===== config.mk =====
export PLATFORM = ihp-sg13g2
export DESIGN_NAME = regfile_sb
export DESIGN_NICKNAME = d
export VERILOG_FILES = /design/src/rtl/regfile_sb.sv
export SDC_FILE = /design/constraint.sdc
export NUM_CORES = 2
export LEC_CHECK = 0
export BUFFER_PORTS_ARGS = -buffer_cell sg13g2_buf_2
export CORE_ASPECT_RATIO = 1.4
export CORE_UTILIZATION = 46
export DETAILED_ROUTE_END_ITERATION = 10
export PLACE_DENSITY_LB_ADDON = 0.2
export SLEW_MARGIN = 0
export SYNTH_ARGS = -nofsm -noshare
export SYNTH_HDL_FRONTEND = slang
export SYNTH_SLANG_ARGS = --single-unit

===== constraint.sdc =====
create_clock -name clk -period 2.45 [get_ports clk]
set_clock_uncertainty 0.05 [all_clocks]
set_input_delay 0.3675 -clock clk [delete_from_list [all_inputs] [get_ports clk]]
set_output_delay 0.3675 -clock clk [all_outputs]
set_load 0.02 [all_outputs]

===== src/rtl/regfile_sb.sv =====
// Two-bank (integer/float) register file with NRD registered read ports, NWR
// prioritised write ports and a per-register busy scoreboard. Optional macro:
// REGFILE_SB_BYPASS_EN forwards same-cycle writes and post-edge busy to reads.
module regfile_sb #(
  parameter  int XLEN = 32,
  parameter  int NREG = 32,
  parameter  int NRD  = 2,
  parameter  int NWR  = 2,
  localparam int AW   = $clog2(NREG)
) (
  input  logic                clk,
  input  logic                rstn,
  input  logic [NRD-1:0]      rd_bank,
  input  logic [NRD*AW-1:0]   rd_addr,
  output logic [NRD*XLEN-1:0] rd_data,
  output logic [NRD-1:0]      rd_busy,
  input  logic [NWR-1:0]      we,
  input  logic [NWR-1:0]      wr_bank,
  input  logic [NWR*AW-1:0]   wr_addr,
  input  logic [NWR*XLEN-1:0] wr_data,
  input  logic [NWR-1:0]      wr_clr,
  input  logic                sb_set,
  input  logic                sb_bank,
  input  logic [AW-1:0]       sb_addr,
  output logic                any_busy
);

  logic [XLEN-1:0] mem [2][NREG];
  logic [NREG-1:0] busy [2];
  logic [NREG-1:0] busy_nxt [2];
  logic [NREG-1:0] clr_vec [2];
  logic [NREG-1:0] set_vec [2];
  logic [NWR-1:0]  wr_ok;
  logic [NRD*XLEN-1:0] rd_data_d;
  logic [NRD-1:0]      rd_busy_d;

  // Integer register 0 is never written and never marked busy.
  always_comb begin
    wr_ok = '0;
    for (int w = 0; w < NWR; w++)
      wr_ok[w] = we[w] & ~(~wr_bank[w] & (wr_addr[w*AW +: AW] == '0));
  end

  // Ascending port order lets the highest-index port decide the clear; set wins last.
  always_comb begin
    for (int b = 0; b < 2; b++) begin
      clr_vec[b] = '0;
      set_vec[b] = '0;
    end
    for (int w = 0; w < NWR; w++)
      if (wr_ok[w])
        clr_vec[wr_bank[w]][wr_addr[w*AW +: AW]] = wr_clr[w];
    if (sb_set && !(!sb_bank && sb_addr == '0))
      set_vec[sb_bank][sb_addr] = 1'b1;
    for (int b = 0; b < 2; b++)
      busy_nxt[b] = (busy[b] & ~clr_vec[b]) | set_vec[b];
  end

  always_ff @(posedge clk) begin
    if (rstn)
      for (int w = 0; w < NWR; w++)
        if (wr_ok[w])
          mem[wr_bank[w]][wr_addr[w*AW +: AW]] <= wr_data[w*XLEN +: XLEN];
  end

  always_ff @(posedge clk) begin
    if (!rstn) begin
      busy[0]  <= '0;
      busy[1]  <= '0;
      any_busy <= 1'b0;
    end else begin
      busy[0]  <= busy_nxt[0];
      busy[1]  <= busy_nxt[1];
      any_busy <= (|busy_nxt[0]) | (|busy_nxt[1]);
    end
  end

`ifdef REGFILE_SB_BYPASS_EN
  logic [NRD-1:0]  fwd_hit;
  logic [XLEN-1:0] fwd_data [NRD];

  always_comb begin
    for (int i = 0; i < NRD; i++) begin
      fwd_hit[i]  = 1'b0;
      fwd_data[i] = '0;
      for (int w = 0; w < NWR; w++)
        if (wr_ok[w] && wr_bank[w] == rd_bank[i] &&
            wr_addr[w*AW +: AW] == rd_addr[i*AW +: AW]) begin
          fwd_hit[i]  = 1'b1;
          fwd_data[i] = wr_data[w*XLEN +: XLEN];
        end
    end
  end
`endif

  always_comb begin
    rd_data_d = '0;
    rd_busy_d = '0;
    for (int i = 0; i < NRD; i++) begin
      if (rd_bank[i] || rd_addr[i*AW +: AW] != '0) begin
`ifdef REGFILE_SB_BYPASS_EN
        rd_data_d[i*XLEN +: XLEN] = fwd_hit[i] ? fwd_data[i]
                                               : mem[rd_bank[i]][rd_addr[i*AW +: AW]];
        rd_busy_d[i] = busy_nxt[rd_bank[i]][rd_addr[i*AW +: AW]];
`else
        rd_data_d[i*XLEN +: XLEN] = mem[rd_bank[i]][rd_addr[i*AW +: AW]];
        rd_busy_d[i] = busy[rd_bank[i]][rd_addr[i*AW +: AW]];
`endif
      end
    end
  end

  always_ff @(posedge clk) begin
    if (!rstn) begin
      rd_data <= '0;
      rd_busy <= '0;
    end else begin
      rd_data <= rd_data_d;
      rd_busy <= rd_busy_d;
    end
  end

endmodule


# ---- Word level (Yosys, flattened, before mapping)
# Memories as Yosys holds them, arrays and structs flattened.
# Cells that the tools add are included.
dict set report word_totals {
  regBits 67
  out_inout_bits 67
  memories 2
  elab_cells 115
  mem_bits_rw 2112
}
dict set report classes {
  muxes 40
  bitwise_logic 25
  n_lt_le_gt_ge 20
  n_reduce_logical 23
}
# memory words width rd rd_ports_with_merged_regs wr line
set mem_list {}
lappend mem_list {mem 2 1024 2 0 2 28} ;# logic [XLEN-1:0] mem [2][NREG];
lappend mem_list {busy 2 32 4 0 2 29} ;# logic [NREG-1:0] busy [2];
# operator count
set op_table {}
lappend op_table {{$mux W1024} 2}
lappend op_table {{$mux W32} 11}
lappend op_table {{$bmux W32 S5} 2}
lappend op_table {{$demux W32 S5} 2}
lappend op_table {{$mux W64} 3}
lappend op_table {{$demux W32 S1} 3}
lappend op_table {{$and A32 B32 Y32} 2}
lappend op_table {{$and A64 B64 Y64} 1}
lappend op_table {{$bwmux W64} 1}
lappend op_table {{$not A32 Y32} 2}
lappend op_table {{$or A32 B32 Y32} 2}
lappend op_table {{$reduce_or A32 Y1} 2}
lappend op_table {{$lt A5 B6 Y1 const B} 5}
lappend op_table {{$ge A6 B6 Y1 const B} 4}
lappend op_table {{$not A5 Y6} 4}
lappend op_table {{$demux W1 S5} 3}
lappend op_table {{$ge A5 B1 Y1 const B} 3}
lappend op_table {{$logic_not A5 Y1} 3}
lappend op_table {{$lt A6 B1 Y1 const B} 2}
lappend op_table {{$mux W1} 11}
lappend op_table {{$bmux W1 S5} 2}
lappend op_table {{$logic_and A1 B1 Y1} 10}
lappend op_table {{$reduce_bool A5 Y1} 2}
lappend op_table {{$ge A2 B2 Y1 const B} 3}
lappend op_table {{other kinds (8)} 23}

# ---- Logic depth before layout (Yosys ltp)
dict set report logic_depth {
  ltp_word 15
  ltp_mapped 14
  mapped_depth_nobuf 8
}

# ---- Worst setup path after synthesis
# No wires, ideal clock.
dict set report synth_timing {
  path_kind {input to register}
  from {input wr_addr[8]}
  to {register any_busy}
  path_slack_ps 636
  cell_stages 11
  arrival_time_ps 1636
  path_cell_list {buf_8 > buf_16 > nor2b_2 > buf_8 > nand4_1 > mux2_2 > a221oi_1 > and4_1 > nand4_1 > nor4_2 > a21oi_2}
}
dict set report synth_via {
  elab_chain_len 13
  word_cells_on_any_way 22
  cone_classes {order compare: 2; mux: 6; bitwise: 10; reduce/logical: 4}
}
# item line
set synth_lines {}
lappend synth_lines {{start: declaration} 19} ;# input logic [NWR*AW-1:0] wr_addr,
lappend synth_lines {{$lt A5 B6 Y1 (not written as such) / $ge A5 B1 Y1 (equally long branches)} 52} ;# clr_vec[wr_bank[w]][wr_addr[w*AW +: AW]] = wr_clr[w];
lappend synth_lines {{$logic_and A1 B1 Y1 (not written as such)} 52}
lappend synth_lines {{$mux W1 (not written as such)} 52}
lappend synth_lines {{$demux W1 S5} 52}
lappend synth_lines {{$mux W32 (not written as such)} 52}
lappend synth_lines {{$demux W32 S1} 52}
lappend synth_lines {{$bwmux W64} 52}
lappend synth_lines {{$mux W64 (*)} 51} ;# if (wr_ok[w])
lappend synth_lines {{$not A32 Y32} 56} ;# busy_nxt[b] = (busy[b] & ~clr_vec[b]) | set_vec[b];
lappend synth_lines {{$and A32 B32 Y32} 56}
lappend synth_lines {{$or A32 B32 Y32} 56}
lappend synth_lines {{$reduce_or A32 Y1} 74} ;# any_busy <= (|busy_nxt[0]) | (|busy_nxt[1]);
lappend synth_lines {{$or A1 B1 Y1 (*)} 74}
lappend synth_lines {{end signal: assignment} 74}
lappend synth_lines {{end: declaration} 25} ;# output logic any_busy
# Every way passes the cells marked *; elsewhere a longest branch is shown, timed or not.
# A chain may end at the register's enable or synchronous reset.

# ---- Worst setup path in the final report
dict set report layout_timing {
  from {input rd_addr[0]}
  to {register rd_data[24]}
}
dict set report layout_via {
  elab_chain_len 4
  word_cells_on_any_way 7
  cone_classes {mux: 3; bitwise: 1; reduce/logical: 3}
}
# item line
set layout_lines {}
lappend layout_lines {{start: declaration} 14} ;# input logic [NRD*AW-1:0] rd_addr,
lappend layout_lines {{$not A5 Y6 (not written as such)} 106} ;# rd_data_d[i*XLEN +: XLEN] = mem[rd_bank[i]][rd_addr[i*AW +: AW]];
lappend layout_lines {{$bmux W32 S5} 106}
lappend layout_lines {{$mux W32 (not written as such) (2 in series)} 106}
lappend layout_lines {{end signal: assignment} 118} ;# rd_data <= rd_data_d;
lappend layout_lines {{end: declaration} 15} ;# output logic [NRD*XLEN-1:0] rd_data,
# Several ways; a longest one is shown, not always the timed one. The select of a mux whose other input is x is not followed.

==> impl_summary.md <==
Outcome
The run finished, with violations left. The final reports fail on fanout limit.

Die
The effective utilization at floorplan is a little under half. The floorplan step set the die width to around 660 microns. Measured along the y axis, the die boundary spans between 900 and 1000 microns. The floorplan core area is about 550,000 sq um. The number of primary I/O pins is approximately 170. The number of standard-cell rows in the floorplan is ~230. During tapcell insertion the tool placed 0 well taps. The die covers 607,000 sq um.

Clock network
The maximum buffer depth of the clock tree is 4. The sink count of the clock tree is approximately 2,100. The latest clock arrival within the worst-skew pair is 0.48 ns. The post-CTS clock slew at the launch and capture registers of the worst setup and hold paths is 0.03 ns.

The CTS tree is done. The H-tree was split into 6 levels. In this run, post-CTS repair resized a total of 0 instances. The number of hold buffers added after cts is 35. Counting the buffers created by CTS gives roughly 340. The post-CTS setup buffer count is 0. The tree is rooted in a sg13g2_buf_16.

Critical path
STA classifies the critical path endpoint as a flop. The largest single stage delay on the critical path is ~0.42 ns. The number of cell instances on the worst register-to-register path is 8. Along the worst path, the maximum fanout reaches 8. The slowest cell on the critical path is sg13g2_buf_1. Data on the critical path arrives at its endpoint at between 2 and 3 ns. The critical path goes through buf_2 -> buf_8 -> buf_1 -> buf_1 -> buf_1 -> mux4_1 -> mux4_1 -> mux4_1 -> nor2b_1.

STA classifies the critical path startpoint as an input pin. The critical path is of the input pin to flop type. The data required time at the worst endpoint is roughly 2.7 ns.

Yosys
The simple logic cell fraction of the synthesized area is between 15 and 20%. Summing the areas of all compound-gate instances in the mapped netlist gives between 15 and 20% of the synthesized area. The synthesized-area fraction occupied by xor and xnor cells is 0.005706%. The post-synthesis average cell area is between 15 and 20 sq um. Synthesis instantiated 40 different standard cells from the library. The largest family of logic cells by synthesized area is multiplexers. The Yosys step of the flow raised 2 warnings. For this run, the leading register cell type out of synthesis is sg13g2_dfrbpq_1.

After synthesis, the share of cell area in mux cells is approximately 20%. The total of flip-flops plus latches after synthesis is around 2,100. The count of mapped cells out of synthesis is between 10,000 and 15,000. The post-synthesis cell area is approximately 250,000 sq um. The sequential fraction of the synthesis area is around two fifths.

Route
The via density per instance is approximately 6.8. The pre-antenna-repair detailed-routing pass consisted of 5 iterations. The total routed wirelength is between 700,000 and 800,000 microns. Detailed routing placed a total of about 78,000 microns of wire on Metal4. The post-route Metal2 wirelength is 385,100 microns.

Dividing the detail-routed wire length by the instance count gives 41.99 microns. The DRC violation count after routing is 0. The DRC violation total after the first TritonRoute iteration is ~12,000. The total via count after detailed routing is approximately 130k. The highest metal layer with signal wires is Metal5. The number of nets still failing antenna checks after routing is 0.

Summed over all nets, wire length on Metal3 after detailed routing comes to between 300,000 and 400,000 microns.

GRT
Global routing finished with a remaining overflow of 0. In the global route stage, overall resource usage came out at 15.94%. The first global-routing pass estimated 1,075,000 microns of wire. The pin count of the biggest net entering global routing is 9. The number of global-route vias before repair was approximately 120k. The initial antenna violation count is 23.

Placed design
Detailed placement ended at an HPWL of around 640,000 microns. The placement-stage cell area is between 200,000 and 300,000 sq um. The number of input and output port buffers inserted is about 170.

At the end of routability-driven placement, the weighted congestion stood at roughly 0.6.

STA
The transition at the pin with the smallest max-transition slack is 0.9293 ns. Headroom to the max-slew limit came out at 62.94%. The number of max-fanout violations in the final report is 2. The hold violation count in the final report is 0. The fmax is 436.3 MHz.

Setup repair after global routing left no endpoint under its margin. The final critical path takes up roughly 94% of the cycle. The minimum period implied by the final worst setup slack is around 2.3 ns.

On the final layout, the worst hold slack is between 0.15 and 0.2 ns. The final-report max-slew violation count is 0. The setup violation total in the final timing report is 0.

Finish
The leading cell type in the layout, fill and taps excluded is sg13g2_a21oi_1. The top cell types in the final layout, fill and taps aside, are 2,794 x sg13g2_a21oi_1, 2,146 x sg13g2_dfrbpq_1, 2,146 x sg13g2_tiehi. The growth of design area from synthesis to finish is 19.39%. The area of the multi-input gates is 130,000 sq um. The final design instance area without fill is ~300,000 sq um.

The count of filler cells inserted in the layout is slightly below 30,000. In the final layout, flip-flops and latches occupy roughly 110,000 sq um. The net count of the finished layout is 18,710.

For this run, the share of the core covered by cells in the final layout is 55.16%. The post-route netlist has under 10% of its cells at a drive strength greater than 1.

Pwr
Total power for the finished layout comes to 0.1088 W. The leakage power figure is around 17,000 nW. The maximum vdd ir drop is approximately 23 mV.

The power per standard cell area is around 360 nW/um^2.

Min path
The type of the tightest min-delay check is input pin to flop. The number of cells traversed by the worst hold path is 3.

Run
Max-cap violations in this run came to 0.
cells in the mapped netlist, types with 12 or more instances:
cell type / instances / area (sq um)
sg13g2_nor3_1: 39 / 353.8
sg13g2_a21oi_1: 2794 / 25350
sg13g2_o21ai_1: 1389 / 12600
sg13g2_nor2b_1: 1871 / 16970
sg13g2_dfrbpq_1: 2146 / 105100
sg13g2_nand4_1: 38 / 413.7
sg13g2_nor2_2: 13 / 141.5
sg13g2_nand2b_1: 56 / 508.0
sg13g2_nand3_1: 56 / 508.0
sg13g2_a221oi_1: 32 / 464.5
sg13g2_mux4_1: 1262 / 48090
sg13g2_buf_2: 709 / 6432
sg13g2_nor3_2: 12 / 196.0
sg13g2_buf_8: 72 / 1698
sg13g2_buf_4: 295 / 4282
sg13g2_and4_1: 14 / 203.2
sg13g2_mux2_1: 154 / 2794
sg13g2_inv_1: 96 / 522.5
sg13g2_nand2_1: 1402 / 10180
sg13g2_and2_1: 261 / 2368
sg13g2_a22oi_1: 103 / 1117
sg13g2_nor2_1: 915 / 6641
sg13g2_buf_1: 836 / 6067
sg13g2_nor4_1: 26 / 283.0
power by group:
| part | internal, W | total, W | switching [W] |
|---|---|---|---|
| Sequential | 0.0547 | 0.0577 | 0.00303 |
| Clock | 0.0234 | 0.0356 | 0.0122 |
| Combinational | 0.00856 | 0.0155 | 0.00696 |
cell type report:
type	count	area share [%]
antenna	3	0.005377
clock buffer	394	5.885
inverter	99	0.1792
multi-input combinational	10500	42.80
sequential	2146	34.62
tie	2146	5.129
timing repair buffer	3379	11.38
metal layers:
metal   vias to the layer above  track usage (%)
Metal1                    60610                -
Metal2                    60190            39.90
Metal3                     6585            23.41
Metal4                      206            1.978
Metal5                        -          0.05802
cell families (layout without fill, tap and decap cells):
group                  after synthesis  count (layout)
flip-flops                        2146            2146
AND/OR/NAND/NOR                   4753            4753
other                                1            2149
AO/OA/AOI/OAI                     4325            4325
XOR/XNOR                             1               1
buffers and inverters             2016            3872
multiplexers                      1417            1417
metrics by stage:
stage                     instances  worst slack (ns)  setup TNS [ns]
final                         18660            0.1582               0
after global routing          18660            0.2625               0
after CTS                     18660            0.3166               0
after detailed placement      18230           -0.3667          -4.948
after global placement        18220         -0.008656        -0.01149
after floorplan               16800            0.6359               0
worst max-delay path, delay by kind of cell:
kind          cells  cell delay, ns
simple gates      1            0.09
buf+inv           5            1.32
mux               3            0.80
flip-flops by register name, summed over array words and instances (netlist names):
register  cells
rd_data      64
any_busy      1
rd_busy       2
mem        2016
busy         63
final timing paths:
path	start	endpoint	slack (ns)
max	rd_addr[0]	rd_data[24]	0.16
min reg2reg	mem[0][13]	mem[0][13]	0.25
min	wr_data[36]	mem[1][868]	0.20
max reg2reg	busy[0][29]	any_busy	0.81
No activity file was read; power rests on OpenSTA's default activity.
